**src/rtl/mem_port_sequencer_pkg.sv**
```systemverilog
// Shared types and constants for the fetch/data RAM port sequencer.
// Holds the FSM state encoding, grant ids and default bus widths.
package mem_port_sequencer_pkg;

    localparam int DEF_ADDR_W = 9;
    localparam int DEF_DATA_W = 32;
    localparam int CNT_W      = 5;

    typedef enum logic [1:0] {
        IDLE   = 2'd0,
        ACCESS = 2'd1,
        WAIT   = 2'd2,
        RESP   = 2'd3
    } state_t;

    localparam logic GNT_FETCH = 1'b0;
    localparam logic GNT_DATA  = 1'b1;

    // Clamp the latency into 1..15 so a bad parameter cannot stall WAIT forever.
    function automatic logic [CNT_W-1:0] lat_load(input int lat);
        int v;
        v = lat;
        if (v < 1) begin
            v = 1;
        end
        if (v > 15) begin
            v = 15;
        end
        return CNT_W'(v);
    endfunction

endpackage

```
**src/rtl/mem_port_sequencer_rr_arbiter2.sv**
```systemverilog
// Two-way alternating-priority arbiter (fetch vs data), combinational grant.
// Grant is only issued while i_en is high; a tie goes to whoever was not granted last.
module rr_arbiter2
    import mem_port_sequencer_pkg::*;
(
    input  logic i_clk,
    input  logic i_rst_n,
    input  logic i_req_fetch,
    input  logic i_req_data,
    input  logic i_en,
    output logic o_gnt_fetch,
    output logic o_gnt_data
);

    logic r_last;
    logic w_gnt_fetch;
    logic w_gnt_data;

    always_comb begin
        w_gnt_fetch = i_en && i_req_fetch && (!i_req_data || (r_last == GNT_DATA));
        w_gnt_data  = i_en && i_req_data  && (!i_req_fetch || (r_last == GNT_FETCH));
    end

    // Reset to DATA so fetch wins the first tie.
    always_ff @(posedge i_clk or negedge i_rst_n) begin
        if (!i_rst_n) begin
            r_last <= GNT_DATA;
        end else if (w_gnt_fetch) begin
            r_last <= GNT_FETCH;
        end else if (w_gnt_data) begin
            r_last <= GNT_DATA;
        end
    end

    assign o_gnt_fetch = w_gnt_fetch;
    assign o_gnt_data  = w_gnt_data;

endmodule

```
**src/rtl/mem_port_sequencer.sv**
```systemverilog
// Sequences the single RAM port between instruction fetch and data load/store.
// Read ack MEM_LATENCY+2 cycles after request, write ack after 2; one IDLE cycle between transactions.
module mem_port_sequencer
    import mem_port_sequencer_pkg::*;
#(
    parameter int ADDR_W      = DEF_ADDR_W,
    parameter int DATA_W      = DEF_DATA_W,
    parameter int MEM_LATENCY = 2
) (
    input  logic              i_clk,
    input  logic              i_rst_n,
    input  logic              i_fetch_req,
    input  logic [ADDR_W-1:0] i_fetch_addr,
    output logic              o_fetch_ack,
    output logic [DATA_W-1:0] o_fetch_data,
    input  logic              i_data_req,
    input  logic              i_data_we,
    input  logic [ADDR_W-1:0] i_data_addr,
    input  logic [DATA_W-1:0] i_data_wdata,
    output logic              o_data_ack,
    output logic [DATA_W-1:0] o_data_rdata,
    output logic [ADDR_W-1:0] o_mem_addr,
    output logic              o_mem_read,
    output logic              o_mem_write,
    output logic [DATA_W-1:0] o_mem_wdata,
    input  logic [DATA_W-1:0] i_mem_rdata,
    output logic              o_busy
);

    state_t             r_state;
    state_t             w_next;
    logic               r_gnt;
    logic               r_we;
    logic [ADDR_W-1:0]  r_mem_addr;
    logic [DATA_W-1:0]  r_mem_wdata;
    logic [CNT_W-1:0]   r_cnt;
    logic [DATA_W-1:0]  r_fetch_data;
    logic [DATA_W-1:0]  r_data_rdata;
    logic               w_gnt_fetch;
    logic               w_gnt_data;
    logic               w_arb_en;
    logic               w_cnt_last;

    assign w_arb_en   = (r_state == IDLE);
    assign w_cnt_last = (r_cnt == CNT_W'(1));

    rr_arbiter2 u_arb (
        .i_clk       (i_clk),
        .i_rst_n     (i_rst_n),
        .i_req_fetch (i_fetch_req),
        .i_req_data  (i_data_req),
        .i_en        (w_arb_en),
        .o_gnt_fetch (w_gnt_fetch),
        .o_gnt_data  (w_gnt_data)
    );

    always_ff @(posedge i_clk or negedge i_rst_n) begin
        if (!i_rst_n) begin
            r_state <= IDLE;
        end else begin
            r_state <= w_next;
        end
    end

    always_comb begin
        w_next       = r_state;
        o_mem_read   = 1'b0;
        o_mem_write  = 1'b0;
        o_fetch_ack  = 1'b0;
        o_data_ack   = 1'b0;
        o_busy       = (r_state != IDLE);
        case (r_state)
            IDLE: begin
                if (w_gnt_fetch || w_gnt_data) begin
                    w_next = ACCESS;
                end
            end
            ACCESS: begin
                o_mem_read  = !r_we;
                o_mem_write = r_we;
                w_next      = r_we ? RESP : WAIT;
            end
            WAIT: begin
                if (w_cnt_last) begin
                    w_next = RESP;
                end
            end
            RESP: begin
                o_fetch_ack = (r_gnt == GNT_FETCH);
                o_data_ack  = (r_gnt == GNT_DATA);
                w_next      = IDLE;
            end
            default: begin
                w_next = IDLE;
            end
        endcase
    end

    // Everything the transaction needs is captured at grant; later input changes are ignored.
    always_ff @(posedge i_clk or negedge i_rst_n) begin
        if (!i_rst_n) begin
            r_gnt       <= GNT_DATA;
            r_we        <= 1'b0;
            r_mem_addr  <= '0;
            r_mem_wdata <= '0;
        end else if (w_gnt_fetch) begin
            r_gnt       <= GNT_FETCH;
            r_we        <= 1'b0;
            r_mem_addr  <= i_fetch_addr;
            r_mem_wdata <= '0;
        end else if (w_gnt_data) begin
            r_gnt       <= GNT_DATA;
            r_we        <= i_data_we;
            r_mem_addr  <= i_data_addr;
            r_mem_wdata <= i_data_wdata;
        end
    end

    always_ff @(posedge i_clk or negedge i_rst_n) begin
        if (!i_rst_n) begin
            r_cnt <= '0;
        end else if (r_state == ACCESS) begin
            r_cnt <= lat_load(MEM_LATENCY);
        end else if (r_state == WAIT) begin
            r_cnt <= r_cnt - CNT_W'(1);
        end
    end

    // Read-data registers hold until the next read for the same requester.
    always_ff @(posedge i_clk or negedge i_rst_n) begin
        if (!i_rst_n) begin
            r_fetch_data <= '0;
            r_data_rdata <= '0;
        end else if ((r_state == WAIT) && w_cnt_last) begin
            if (r_gnt == GNT_FETCH) begin
                r_fetch_data <= i_mem_rdata;
            end else begin
                r_data_rdata <= i_mem_rdata;
            end
        end
    end

    assign o_mem_addr   = r_mem_addr;
    assign o_mem_wdata  = r_mem_wdata;
    assign o_fetch_data = r_fetch_data;
    assign o_data_rdata = r_data_rdata;

endmodule

```
**config.mk**
```make
export PLATFORM = ihp-sg13g2
export DESIGN_NAME = mem_port_sequencer
export DESIGN_NICKNAME = d
export VERILOG_FILES = /design/src/rtl/mem_port_sequencer_pkg.sv /design/src/rtl/mem_port_sequencer_rr_arbiter2.sv /design/src/rtl/mem_port_sequencer.sv
export SDC_FILE = /design/constraint.sdc
export NUM_CORES = 1
export LEC_CHECK = 0
export ABC_AREA = 1
export BUFFER_PORTS_ARGS = -buffer_cell sg13g2_buf_2
export CELL_PAD_IN_SITES_DETAIL_PLACEMENT = 1
export CELL_PAD_IN_SITES_GLOBAL_PLACEMENT = 2
export CORE_MARGIN = 30
export CORE_UTILIZATION = 29
export DETAILED_ROUTE_END_ITERATION = 16
export PLACE_DENSITY_LB_ADDON = 0.1
export SLEW_MARGIN = 20
export SYNTH_ARGS = -nofsm -noshare
export SYNTH_HDL_FRONTEND = slang
export SYNTH_SLANG_ARGS = --single-unit
```
**constraint.sdc**
```tcl
create_clock -name i_clk -period 0.93 [get_ports i_clk]
set_input_delay 0.186 -clock i_clk [delete_from_list [all_inputs] [get_ports i_clk]]
set_output_delay 0.186 -clock i_clk [all_outputs]
set_load 0.1 [all_outputs]
```
==> results of run 1 <==
## power by group
part | switching (mW) | total (mW) | internal [mW]
registers | 1.31 | 11.1 | 9.83
clock network | 2.02 | 7.15 | 5.13
logic | 10.2 | 16.6 | 6.34
total | 13.6 | 34.9 | 21.3
## state kept, by name (all words and copies together) (netlist names)
name and count:
r_we 1, o_mem_addr 9, o_fetch_data 32, r_cnt 5, o_mem_wdata 32, u_arb.r_last 1, o_data_rdata 32, r_state 2
## cells by family (layout without fill, tap and decap cells)
logic type / Yosys count / after routing
AO/OA/AOI/OAI: 44 / 44
AND/OR/NAND/NOR: 300 / 300
flip-flops: 114 / 114
buffers and inverters: 86 / 508
## placed cells by master, fill, tap and decap left out
cell type and instances:
inv_8 1, inv_2 2, o21ai_1 35, buf_4 9, a21oi_1 1, nand2b_2 1, buf_8 187, buf_2 115
nand2_2 34, inv_1 62, a21oi_2 8, inv_4 3, dfrbpq_1 52, nand2b_1 9, nor2_2 5, nor2_1 5
dfrbpq_2 62, buf_1 46, nor3_2 4, buf_16 24, nand2_1 165, nor3_1 1, dlygate4sd3_1 59, nor2b_2 1
nand3_1 75
## worst max path at each step
stage / end / cells after the start / slack (ns)
floorplan: o_fetch_ack / 4 / -0.12
global placement: o_mem_wdata[17] / 8 / -0.09
detailed placement: o_fetch_data[13] / 9 / -0.21
CTS: o_fetch_ack / 4 / -0.28
global route: o_fetch_ack / 4 / -0.31
finish: o_fetch_ack / 4 / -0.25
## worst reg2reg max path, stage delays in order (launching register included)
cell and delay (ns):
dfrbpq_2 0.19, inv_4 0.03, buf_2 0.07, nand2_2 0.07
buf_8 0.09, inv_4 0.03, nand3_1 0.14, buf_8 0.15
buf_8 0.09, nand2_1 0.04, nand2_1 0.05
## repair_timing
item	in CTS	in global routing
setup endpoints to repair	191	177
hold buffers	59	0
pin swaps	14	16
setup buffers	21	16
resized for setup	247	112
endpoints found under the hold margin	78	0
## metrics by stage
stage                     worst slack [ns]  instances  area [sq um]  power, mW  setup TNS (ns)
after floorplan                     -0.120        544          9450       20.0           -2.96
after global placement             -0.0898        810         11900       23.3           -4.62
after detailed placement            -0.208        812         12000       23.5           -7.32
after CTS                           -0.280        955         16400       34.3           -9.34
after global routing                -0.312        966         17000       36.2          -19.71
final                               -0.246        966         17000       34.9          -10.96
## layer usage
layer / part of all wire / global-route usage / up-vias
Metal3: 0.44 / 0.114 / 32
Metal2: 0.55 / 0.173 / 2273
Metal4: 0.0075 / 0 / 2
Metal5: 0.00047 / 0 / -
Metal1: - / - / 2643
## final cells by class
| cell class | count | area, sq um | share of cell area |
|---|---|---|---|
| Timing Repair Buffer | 391 | 6470 | 0.380 |
| Clock inverter | 14 | 76.2 | 0.00447 |
| Sequential cell | 114 | 5700 | 0.334 |
| Clock buffer | 49 | 1500 | 0.0883 |
| Multi-Input combinational cell | 344 | 2960 | 0.174 |
| Inverter | 54 | 327 | 0.0192 |
==> run_summary.xml, run 1 <==
<?xml version="1.0" encoding="UTF-8"?>
<metrics>
  <group name="global_route">
    <metric name="antenna_violations_before_repair" unit="">0</metric>
    <metric name="wire_length_of_the_first_global_routing_pass" unit="microns">42900</metric>
    <metric name="grt.total_usage" unit="">0.0702</metric>
    <metric name="grt_overflow" unit="">0</metric>
    <metric name="first_global_vias" unit="">5622</metric>
    <metric name="pin_count_of_the_biggest_net_entering_global_routing" unit="">17</metric>
  </group>
  <group name="critical_path">
    <metric name="critical_path.startpoint" unit="">u_arb.r_last</metric>
    <metric name="r2r-start" unit="">r_state[0]</metric>
    <metric name="crit_path_cell_trace" unit="">buf_8 -&gt; inv_8 -&gt; nor3_2 -&gt; buf_16</metric>
    <metric name="reg2reg_depth" unit="">10</metric>
    <metric name="crit_path_top_delay_cell" unit="">dfrbpq_2</metric>
    <metric name="worstSetupEndpointType" unit="">output pin</metric>
    <metric name="critPathLaunchType" unit="">flop</metric>
    <metric name="timing.critical_path.max_delay_family" unit="">buffers and inverters</metric>
    <metric name="worst_path_arrival" unit="ns">0.99</metric>
    <metric name="critical_path.reg2reg.endpoint" unit="">o_data_rdata[25]</metric>
    <metric name="crit_fanout" unit="">3</metric>
    <metric name="cp_slowest_stage_delay" unit="ns">0.19</metric>
    <metric name="timing_worst_setup_path_type" unit="">reg2out</metric>
    <metric name="ff2ff_setup_slack" unit="ns">-0.14</metric>
    <metric name="critical_path.n_buffers_inverters" unit="">3</metric>
    <metric name="required" unit="ns">0.74</metric>
  </group>
  <group name="detailed_routing">
    <metric name="firstDrtPassIters" unit="">4</metric>
    <metric name="number_of_vias_in_the_routed_layout" unit="">4950</metric>
    <metric name="drc" unit="">0</metric>
    <metric name="metal3_length" unit="microns">13100</metric>
    <metric name="wl_metal2" unit="microns">16500</metric>
    <metric name="ant_nets" unit="">0</metric>
    <metric name="drt_initial_violations" unit="">149</metric>
    <metric name="routedWlPerCell" unit="microns">30.9</metric>
    <metric name="number_of_vias_per_cell" unit="">5.12</metric>
    <metric name="finalWirelength" unit="microns">29900</metric>
    <metric name="sum_of_metal4_wire_segment_lengths_after_detailed_routing" unit="microns">225</metric>
  </group>
  <group name="cts">
    <metric name="cts.sinks" unit="">114</metric>
    <metric name="cts-root-buf" unit="">buf_8</metric>
    <metric name="latest_clock_arrival_within_the_worst_skew_pair" unit="ns">0.37</metric>
    <metric name="htreeDepth" unit="">5</metric>
    <metric name="clk_pin_slew_worst_paths" unit="ns">0.02</metric>
    <metric name="cts_made_buffers" unit="">49</metric>
    <metric name="tritoncts" unit="">built</metric>
    <metric name="clockBufferDepth" unit="">3</metric>
  </group>
  <group name="pwr">
    <metric name="power.leakage" unit="nW">982</metric>
    <metric name="peakVddDrop" unit="mV">26.6</metric>
    <metric name="pwr_density_cell" unit="nW/um^2">2050</metric>
  </group>
  <group name="floorplanning">
    <metric name="rows" unit="">46</metric>
    <metric name="io_pins" unit="">197</metric>
    <metric name="dieHeight" unit="microns">237</metric>
    <metric name="initial_core_utilization" unit="">0.296</metric>
    <metric name="nWellTaps" unit="">0</metric>
    <metric name="die_area" unit="sq um">56200</metric>
    <metric name="die_outline_width" unit="microns">237</metric>
    <metric name="coreArea" unit="sq um">30700</metric>
  </group>
  <group name="sta">
    <metric name="clock_skew" unit="ns">0.00402</metric>
    <metric name="finalHoldViolCount" unit="">0</metric>
    <metric name="timing_worst_slew_pin_value" unit="ns">0.204</metric>
    <metric name="worst_path_setup_slack_after_routing" unit="ns">-0.246</metric>
    <metric name="finalWorstPathRequiredPeriod" unit="ns">1.18</metric>
    <metric name="final_cycle_share" unit="">1.26</metric>
    <metric name="final.hold.worst_slack" unit="ns">0.0117</metric>
    <metric name="final-max-slew-violation-count" unit="">0</metric>
    <metric name="number_of_max_fanout_violations_in_the_final_report" unit="">1</metric>
    <metric name="setup_violations" unit="">112</metric>
    <metric name="grt_setup_unrepaired" unit="">true</metric>
    <metric name="slew-limit-headroom" unit="">0.919</metric>
    <metric name="maxClockFrequency" unit="MHz">850</metric>
  </group>
  <group name="hold_path">
    <metric name="worst_hold_path.num_cells" unit="">3</metric>
    <metric name="whs_endpoint" unit="">r_we</metric>
    <metric name="min_from" unit="">i_data_we</metric>
    <metric name="hp-class" unit="">in2reg</metric>
  </group>
  <group name="final_layout">
    <metric name="utilization_of_the_core_after_routing" unit="">0.555</metric>
    <metric name="drive_gt1_frac" unit="">0.472</metric>
    <metric name="fillerInstances" unit="">1891</metric>
    <metric name="layout-area-overhead-vs-synth" unit="%">87.4</metric>
    <metric name="finish.net_count" unit="">1041</metric>
    <metric name="antenna_cells_inserted" unit="">0</metric>
  </group>
  <group name="yosys">
    <metric name="synth_top_area_cell" unit="">dfrbpq_1</metric>
    <metric name="yosys_register_bits" unit="">114</metric>
    <metric name="yosysMostFrequentCell" unit="">nand2_1</metric>
    <metric name="number_of_distinct_standard_cells_referenced_by_the_synthesized_netlist" unit="">19</metric>
    <metric name="synth_top_cells_by_area" unit="">dfrbpq_1 (61%), nand2_1 (16%), nand3_1 (7.5%)</metric>
    <metric name="synth.yosys.seq_area_share" unit="">0.614</metric>
    <metric name="post_synth_instance_area" unit="sq um">9090</metric>
    <metric name="yosys_warnings" unit="">1</metric>
    <metric name="synth_ff_type" unit="">dfrbpq_1</metric>
    <metric name="synth_area_per_cell" unit="sq um">16.7</metric>
    <metric name="synth.area.mux_share" unit="">0</metric>
    <metric name="synth.top_cells.by_count" unit="">nand2_1 (197), dfrbpq_1 (114), nand3_1 (75)</metric>
    <metric name="synth_compound_area_frac" unit="">0.0439</metric>
    <metric name="post-synth-top-area-fraction" unit="">0.614</metric>
    <metric name="synthesis.instances" unit="">544</metric>
    <metric name="yosys.area_share.simple" unit="">0.261</metric>
    <metric name="synth.net_count" unit="">631</metric>
    <metric name="synth_comb_area_leader" unit="">simple AND/OR/NAND/NOR gates</metric>
    <metric name="post_synth_xor_area_fraction" unit="">0</metric>
  </group>
  <group name="flow_run">
    <metric name="drv_cap" unit="">0</metric>
  </group>
  <group name="placed_design">
    <metric name="placement.io_buffers" unit="">196</metric>
    <metric name="post-dp-hpwl" unit="microns">22600</metric>
    <metric name="gp_congestion" unit="">0.594</metric>
  </group>
  <group name="outcome">
    <metric name="outcome" unit="">complete, but fails checks</metric>
    <metric name="failed_checks" unit="">fanout limit, setup timing</metric>
  </group>
</metrics>
Note: power is estimated with default switching activity, not from simulation.
==> inputs of run 2 (changes only) <==
--- a/config.mk
+++ b/config.mk
@@ -7,13 +7,14 @@
 export LEC_CHECK = 0
 export ABC_AREA = 1
 export BUFFER_PORTS_ARGS = -buffer_cell sg13g2_buf_2
+export CAP_MARGIN = 20
 export CELL_PAD_IN_SITES_DETAIL_PLACEMENT = 1
 export CELL_PAD_IN_SITES_GLOBAL_PLACEMENT = 2
 export CORE_MARGIN = 30
 export CORE_UTILIZATION = 29
 export DETAILED_ROUTE_END_ITERATION = 16
 export PLACE_DENSITY_LB_ADDON = 0.1
-export SLEW_MARGIN = 20
 export SYNTH_ARGS = -nofsm -noshare
 export SYNTH_HDL_FRONTEND = slang
+export SYNTH_HIERARCHICAL = 1
 export SYNTH_SLANG_ARGS = --single-unit
==> run_summary.xml, run 2 <==
<?xml version="1.0" encoding="UTF-8"?>
<metrics>
  <group name="outcome">
    <metric name="outcome" unit="">complete, but fails checks</metric>
    <metric name="failed_checks" unit="">fanout limit, setup timing</metric>
  </group>
  <group name="final_layout">
    <metric name="mostFrequentLayoutCells" unit="">buf_8 (174), nand2_1 (114), buf_2 (109)</metric>
    <metric name="layout-area-overhead-vs-synth" unit="%">89.3</metric>
    <metric name="multiInputGateArea" unit="sq um">2890</metric>
    <metric name="seqCellArea" unit="sq um">5770</metric>
    <metric name="fillerInstances" unit="">1884</metric>
    <metric name="antenna_cells_inserted" unit="">0</metric>
    <metric name="finish.net_count" unit="">1024</metric>
    <metric name="most_common_cell_after_layout_fill_and_taps_aside" unit="">buf_8</metric>
    <metric name="final-instance-count-excl-fill" unit="">948</metric>
    <metric name="drive_gt1_frac" unit="">0.512</metric>
  </group>
  <group name="pwr">
    <metric name="peakVddDrop" unit="mV">16.9</metric>
    <metric name="power_frac_comb" unit="">0.487</metric>
    <metric name="p_int" unit="mW">22.3</metric>
    <metric name="switching_power" unit="mW">13.7</metric>
    <metric name="power.share.sequential" unit="">0.314</metric>
    <metric name="p_clk_frac" unit="">0.199</metric>
    <metric name="pwr_density_cell" unit="nW/um^2">2060</metric>
    <metric name="power.leakage" unit="nW">1040</metric>
    <metric name="power.share.switching" unit="">0.380</metric>
  </group>
  <group name="critical_path">
    <metric name="required" unit="ns">0.74</metric>
    <metric name="r2r-start" unit="">r_state[0]</metric>
    <metric name="worstSetupEndpointType" unit="">output pin</metric>
    <metric name="critPathLaunchType" unit="">flop</metric>
    <metric name="critical_path.startpoint" unit="">r_state[1]</metric>
    <metric name="crit_fanout" unit="">4</metric>
    <metric name="critical_path.reg2reg.endpoint" unit="">o_fetch_data[15]</metric>
    <metric name="timing_worst_setup_path_type" unit="">reg2out</metric>
    <metric name="worst_path_arrival" unit="ns">1.02</metric>
    <metric name="ff2ff_setup_slack" unit="ns">-0.28</metric>
    <metric name="reg2reg_depth" unit="">10</metric>
    <metric name="timing.critical_path.to" unit="">o_mem_write</metric>
  </group>
  <group name="placed_design">
    <metric name="placement.io_buffers" unit="">196</metric>
    <metric name="placed_cells_incl_taps" unit="">788</metric>
    <metric name="gp_congestion" unit="">0.573</metric>
    <metric name="place_worst_setup_slack" unit="ns">-0.128</metric>
    <metric name="post-dp-hpwl" unit="microns">22100</metric>
  </group>
  <group name="yosys">
    <metric name="synth_comb_area_leader" unit="">simple AND/OR/NAND/NOR gates</metric>
    <metric name="post_synth_xor_area_fraction" unit="">0</metric>
    <metric name="synth_ff_type" unit="">dfrbpq_1</metric>
    <metric name="synth_area_per_cell" unit="sq um">17.7</metric>
    <metric name="synth.top_cells.by_count" unit="">nand2_1 (154), dfrbpq_1 (115), nand3_1 (70)</metric>
    <metric name="synth.yosys.seq_area_share" unit="">0.612</metric>
    <metric name="number_of_distinct_standard_cells_referenced_by_the_synthesized_netlist" unit="">22</metric>
    <metric name="post_synth_instance_area" unit="sq um">9210</metric>
    <metric name="synth_top_area_cell" unit="">dfrbpq_1</metric>
    <metric name="yosys_register_bits" unit="">115</metric>
    <metric name="synth.net_count" unit="">606</metric>
    <metric name="post-synth-top-area-fraction" unit="">0.612</metric>
    <metric name="synth_top_cells_by_area" unit="">dfrbpq_1 (61%), nand2_1 (12%), nand3_1 (6.9%)</metric>
    <metric name="synth.area.mux_share" unit="">0</metric>
    <metric name="synthesis.instances" unit="">519</metric>
    <metric name="yosysMostFrequentCell" unit="">nand2_1</metric>
    <metric name="yosys_warnings" unit="">4</metric>
    <metric name="synth_compound_area_frac" unit="">0.0583</metric>
    <metric name="yosys.area_share.simple" unit="">0.233</metric>
  </group>
  <group name="detailed_routing">
    <metric name="drt_initial_violations" unit="">153</metric>
    <metric name="routedWlPerCell" unit="microns">31.0</metric>
    <metric name="ant_nets" unit="">0</metric>
    <metric name="firstDrtPassIters" unit="">4</metric>
    <metric name="drc" unit="">0</metric>
    <metric name="number_of_vias_in_the_routed_layout" unit="">4888</metric>
    <metric name="finalWirelength" unit="microns">29400</metric>
    <metric name="number_of_vias_per_cell" unit="">5.16</metric>
  </group>
  <group name="floorplanning">
    <metric name="nWellTaps" unit="">0</metric>
    <metric name="coreArea" unit="sq um">31600</metric>
    <metric name="die_area" unit="sq um">56700</metric>
    <metric name="io_pins" unit="">197</metric>
    <metric name="die_outline_width" unit="microns">238</metric>
    <metric name="initial_core_utilization" unit="">0.292</metric>
    <metric name="dieHeight" unit="microns">238</metric>
    <metric name="rows" unit="">47</metric>
  </group>
  <group name="global_route">
    <metric name="grt_overflow" unit="">0</metric>
    <metric name="wire_length_of_the_first_global_routing_pass" unit="microns">43900</metric>
    <metric name="first_global_vias" unit="">5633</metric>
    <metric name="pin_count_of_the_biggest_net_entering_global_routing" unit="">17</metric>
    <metric name="grt.total_usage" unit="">0.0693</metric>
    <metric name="antenna_violations_before_repair" unit="">0</metric>
  </group>
  <group name="sta">
    <metric name="setup_violations" unit="">119</metric>
    <metric name="clock_skew" unit="ns">0.00652</metric>
    <metric name="grt_setup_unrepaired" unit="">true</metric>
    <metric name="maxClockFrequency" unit="MHz">827</metric>
    <metric name="final-max-slew-violation-count" unit="">0</metric>
    <metric name="final_cycle_share" unit="">1.30</metric>
    <metric name="number_of_max_fanout_violations_in_the_final_report" unit="">1</metric>
    <metric name="finalHoldViolCount" unit="">0</metric>
    <metric name="worst_path_setup_slack_after_routing" unit="ns">-0.279</metric>
    <metric name="slew-limit-headroom" unit="">0.908</metric>
    <metric name="finalWorstPathRequiredPeriod" unit="ns">1.21</metric>
    <metric name="timing_worst_slew_pin_value" unit="ns">0.230</metric>
  </group>
  <group name="hold_path">
    <metric name="hp-class" unit="">in2reg</metric>
  </group>
  <group name="cts">
    <metric name="htreeDepth" unit="">5</metric>
    <metric name="latest_clock_arrival_within_the_worst_skew_pair" unit="ns">0.37</metric>
    <metric name="cts-root-buf" unit="">buf_8</metric>
    <metric name="clk_pin_slew_worst_paths" unit="ns">0.02</metric>
    <metric name="clockBufferDepth" unit="">3</metric>
    <metric name="cts_made_buffers" unit="">49</metric>
    <metric name="cts.sinks" unit="">115</metric>
    <metric name="tritoncts" unit="">built</metric>
  </group>
  <group name="flow_run">
    <metric name="drv_cap" unit="">0</metric>
  </group>
</metrics>
==> run 2: final cells by class <==
class                   instances  area share
flip-flops and latches        115       0.331
clock inverters                13     0.00406
clock buffers                  49      0.0863
multi-input cells             321       0.166
repair buffers                399       0.394
inverters                      51      0.0189
==> run 2: timing repair <==
action                                  CTS  global route
pin swaps                                74             9
hold endpoints to repair                 95             0
hold buffers                             65             0
gates resized for setup                 305            96
setup buffers                            37            12
endpoints found under the setup margin  220           187
==> run 2: through the flow <==
step | hold slack (ns) | cell area (sq um) | power [mW] | util | TNS [ns]
2_1_floorplan | 0.275 | 9590 | 20.2 | - | -0.388
3_3_place_gp | 0.276 | 11900 | 23.6 | 0.376 | -6.55
3_5_place_dp | 0.278 | 11900 | 23.7 | 0.376 | -9.13
4_1_cts | 0.00238 | 17100 | 35.5 | 0.541 | -15.40
5_1_grt | 0.000741 | 17400 | 37.4 | 0.552 | -32.35
6_report | 0.0280 | 17400 | 36.0 | 0.552 | -23.74
==> run 2: worst min path at each step <==
| stage | slack, ns | depth (start not counted) | start | endpoint |
|---|---|---|---|---|
| 2_1_floorplan | 0.27 | 2 | i_data_wdata[29] | o_mem_wdata[29] |
| 3_3_place_gp | 0.28 | 2 | o_data_rdata[5] | o_data_rdata[5] |
| 3_5_place_dp | 0.28 | 2 | o_fetch_data[15] | o_fetch_data[15] |
| 4_1_cts | 0.002 | 3 | i_data_addr[6] | o_mem_addr[6] |
| 5_1_grt | 0.0007 | 3 | i_data_addr[4] | o_mem_addr[4] |
| 6_report | 0.03 | 3 | i_data_addr[0] | o_mem_addr[0] |
==> run 2: logic make-up (layout without fill, tap and decap cells) <==
family,count (synthesis),count (layout)
buffers and inverters,83,512
DFF,115,115
and+or+nand+nor,264,264
AOI/OAI and AO/OA,57,57
==> run 2: metal layers <==
metal | vias up | GRT usage | share of wire | wire length [microns]
Metal1 | 2615 | - | - | -
Metal2 | 2253 | 0.169 | 0.55 | 16100
Metal3 | 20 | 0.113 | 0.45 | 13300
Metal4 | 0 | 0.000605 | 0.0036 | 107
Metal5 | - | 0 | 0 | 0
==> run 2: power by group through the flow <==
stage	Combinational, mW	Clock [mW]	Sequential [mW]
after global placement	13.0	0	10.6
after detailed placement	13.1	0	10.6
after global routing	18.3	7.55	11.5
final	17.5	7.14	11.3
after CTS	17.2	7.26	11.1
after floorplan	2.90	0	17.3
==> run 2: critical path, cell delays in order (launching register included) <==
cell and delay, ns:
dfrbpq_2 0.18, buf_8 0.08, buf_8 0.07, inv_8 0.03, nand2_2 0.07, nor2_2 0.11, buf_16 0.12
==> inputs of run 3 (changes only) <==
--- a/config.mk
+++ b/config.mk
@@ -7,13 +7,13 @@
 export LEC_CHECK = 0
 export ABC_AREA = 1
 export BUFFER_PORTS_ARGS = -buffer_cell sg13g2_buf_2
-export CAP_MARGIN = 20
 export CELL_PAD_IN_SITES_DETAIL_PLACEMENT = 1
 export CELL_PAD_IN_SITES_GLOBAL_PLACEMENT = 2
 export CORE_MARGIN = 30
 export CORE_UTILIZATION = 29
 export DETAILED_ROUTE_END_ITERATION = 16
 export PLACE_DENSITY_LB_ADDON = 0.1
+export SKIP_CTS_REPAIR_TIMING = 1
 export SYNTH_ARGS = -nofsm -noshare
 export SYNTH_HDL_FRONTEND = slang
 export SYNTH_HIERARCHICAL = 1
==> run_summary.xml, run 3 (synthesis results as in run 2) <==
<?xml version="1.0" encoding="UTF-8"?>
<metrics>
  <group name="sta">
    <metric name="setup_violations" unit="">116</metric>
    <metric name="grt_setup_unrepaired" unit="">true</metric>
    <metric name="final.hold.worst_slack" unit="ns">0.00708</metric>
    <metric name="worst_path_setup_slack_after_routing" unit="ns">-0.284</metric>
    <metric name="slew-limit-headroom" unit="">0.905</metric>
    <metric name="timing_worst_slew_pin_value" unit="ns">0.237</metric>
    <metric name="final_cycle_share" unit="">1.31</metric>
    <metric name="number_of_max_fanout_violations_in_the_final_report" unit="">1</metric>
    <metric name="maxClockFrequency" unit="MHz">823</metric>
    <metric name="finalHoldViolCount" unit="">0</metric>
    <metric name="final-max-slew-violation-count" unit="">0</metric>
    <metric name="finalWorstPathRequiredPeriod" unit="ns">1.21</metric>
    <metric name="clock_skew" unit="ns">0.00621</metric>
  </group>
  <group name="floorplanning">
    <metric name="die_area" unit="sq um">56700</metric>
    <metric name="die_outline_width" unit="microns">238</metric>
    <metric name="coreArea" unit="sq um">31600</metric>
    <metric name="nWellTaps" unit="">0</metric>
    <metric name="initial_core_utilization" unit="">0.292</metric>
    <metric name="rows" unit="">47</metric>
    <metric name="io_pins" unit="">197</metric>
    <metric name="dieHeight" unit="microns">238</metric>
  </group>
  <group name="global_route">
    <metric name="pin_count_of_the_biggest_net_entering_global_routing" unit="">17</metric>
    <metric name="grt.total_usage" unit="">0.0638</metric>
    <metric name="first_global_vias" unit="">5151</metric>
    <metric name="wire_length_of_the_first_global_routing_pass" unit="microns">40000</metric>
    <metric name="antenna_violations_before_repair" unit="">0</metric>
    <metric name="grt_overflow" unit="">0</metric>
  </group>
  <group name="cts">
    <metric name="latest_clock_arrival_within_the_worst_skew_pair" unit="ns">0.37</metric>
    <metric name="cts.sinks" unit="">115</metric>
    <metric name="tritoncts" unit="">built</metric>
    <metric name="clk_pin_slew_worst_paths" unit="ns">0.02</metric>
    <metric name="clockBufferDepth" unit="">3</metric>
    <metric name="cts-root-buf" unit="">buf_8</metric>
    <metric name="htreeDepth" unit="">5</metric>
    <metric name="cts_made_buffers" unit="">49</metric>
  </group>
  <group name="hold_path">
    <metric name="hp-class" unit="">in2reg</metric>
  </group>
  <group name="critical_path">
    <metric name="required" unit="ns">0.74</metric>
    <metric name="critPathLaunchType" unit="">flop</metric>
    <metric name="timing_worst_setup_path_type" unit="">reg2out</metric>
    <metric name="crit_fanout" unit="">4</metric>
    <metric name="worst_path_arrival" unit="ns">1.03</metric>
    <metric name="worstSetupEndpointType" unit="">output pin</metric>
  </group>
  <group name="detailed_routing">
    <metric name="ant_nets" unit="">0</metric>
    <metric name="top_layer" unit="">Metal4</metric>
    <metric name="metal3_length" unit="microns">13300</metric>
    <metric name="finalWirelength" unit="microns">29200</metric>
    <metric name="sum_of_metal4_wire_segment_lengths_after_detailed_routing" unit="microns">264</metric>
    <metric name="drc" unit="">0</metric>
    <metric name="drt_initial_violations" unit="">164</metric>
    <metric name="firstDrtPassIters" unit="">4</metric>
    <metric name="wl_metal2" unit="microns">15700</metric>
    <metric name="number_of_vias_in_the_routed_layout" unit="">4877</metric>
    <metric name="number_of_vias_per_cell" unit="">5.23</metric>
    <metric name="routedWlPerCell" unit="microns">31.3</metric>
  </group>
  <group name="flow_run">
    <metric name="drv_cap" unit="">0</metric>
  </group>
  <group name="final_layout">
    <metric name="drive_gt1_frac" unit="">0.503</metric>
    <metric name="layout-area-overhead-vs-synth" unit="%">86.6</metric>
    <metric name="mostFrequentLayoutCells" unit="">buf_8 (172), nand2_1 (110), buf_2 (105)</metric>
    <metric name="design_area" unit="sq um">17200</metric>
    <metric name="most_common_cell_after_layout_fill_and_taps_aside" unit="">buf_8</metric>
    <metric name="antenna_cells_inserted" unit="">0</metric>
    <metric name="finish.net_count" unit="">1009</metric>
  </group>
  <group name="pwr">
    <metric name="peakVddDrop" unit="mV">16.9</metric>
    <metric name="power.leakage" unit="nW">1050</metric>
    <metric name="pwr_density_cell" unit="nW/um^2">2070</metric>
    <metric name="post-layout-total-power" unit="mW">35.5</metric>
  </group>
  <group name="placed_design">
    <metric name="post-dp-hpwl" unit="microns">22100</metric>
    <metric name="gp_congestion" unit="">0.573</metric>
    <metric name="placed_area" unit="sq um">11900</metric>
    <metric name="placement.io_buffers" unit="">196</metric>
  </group>
  <group name="outcome">
    <metric name="outcome" unit="">complete, but fails checks</metric>
    <metric name="failed_checks" unit="">fanout limit, setup timing</metric>
  </group>
</metrics>
run 3: routing by layer:
layer   up-vias  global-route usage
Metal3       19               0.110
Metal4        0            0.000605
Metal1     2575                   -
Metal5        -                   0
Metal2     2283               0.148
run 3: power breakdown:
group	total, mW	switching, mW	internal, mW
registers	11.3	1.32	9.97
clock network	7.14	2.02	5.13
logic	17.1	10.2	6.85
run 3: area by class of cell:
cell class / instances / area, sq um
Fill cell: 1902 / 14400
Timing Repair Buffer: 384 / 6630
Sequential cell: 115 / 5760
Multi-Input combinational cell: 321 / 2900
Clock buffer: 49 / 1500
Inverter: 51 / 323
Clock inverter: 13 / 70.8
run 3: path summary, 6_finish.rpt:
check | endpoint | startpoint | slack [ns] | depth (start not counted)
min in group asynchronous | r_cnt[1] | i_rst_n | 0.23 | 2
max in group asynchronous | o_mem_addr[0] | i_rst_n | 0.43 | 3
max reg2reg | o_mem_addr[1] | r_state[1] | -0.22 | 10
max | o_mem_write | r_state[1] | -0.28 | 6
min reg2reg | o_data_rdata[24] | o_data_rdata[24] | 0.30 | 2
min | o_data_rdata[17] | i_mem_rdata[17] | 0.007 | 3
run 3: critical path: stages (launching register included):
cell	delay, ns
dfrbpq_2	0.18
buf_8	0.07
buf_8	0.07
inv_8	0.03
nand2_2	0.07
nor2_2	0.12
buf_16	0.12
run 3: stage by stage:
step	utilization	setup TNS, ns	std cells	worst slack, ns
after detailed placement	0.376	-9.13	788	-0.128
final	0.545	-15.64	933	-0.284
after global routing	0.545	-22.80	933	-0.348
after floorplan	-	-0.388	519	-0.104
after global placement	0.376	-6.55	788	-0.107
after CTS	0.426	-17.40	850	-0.377
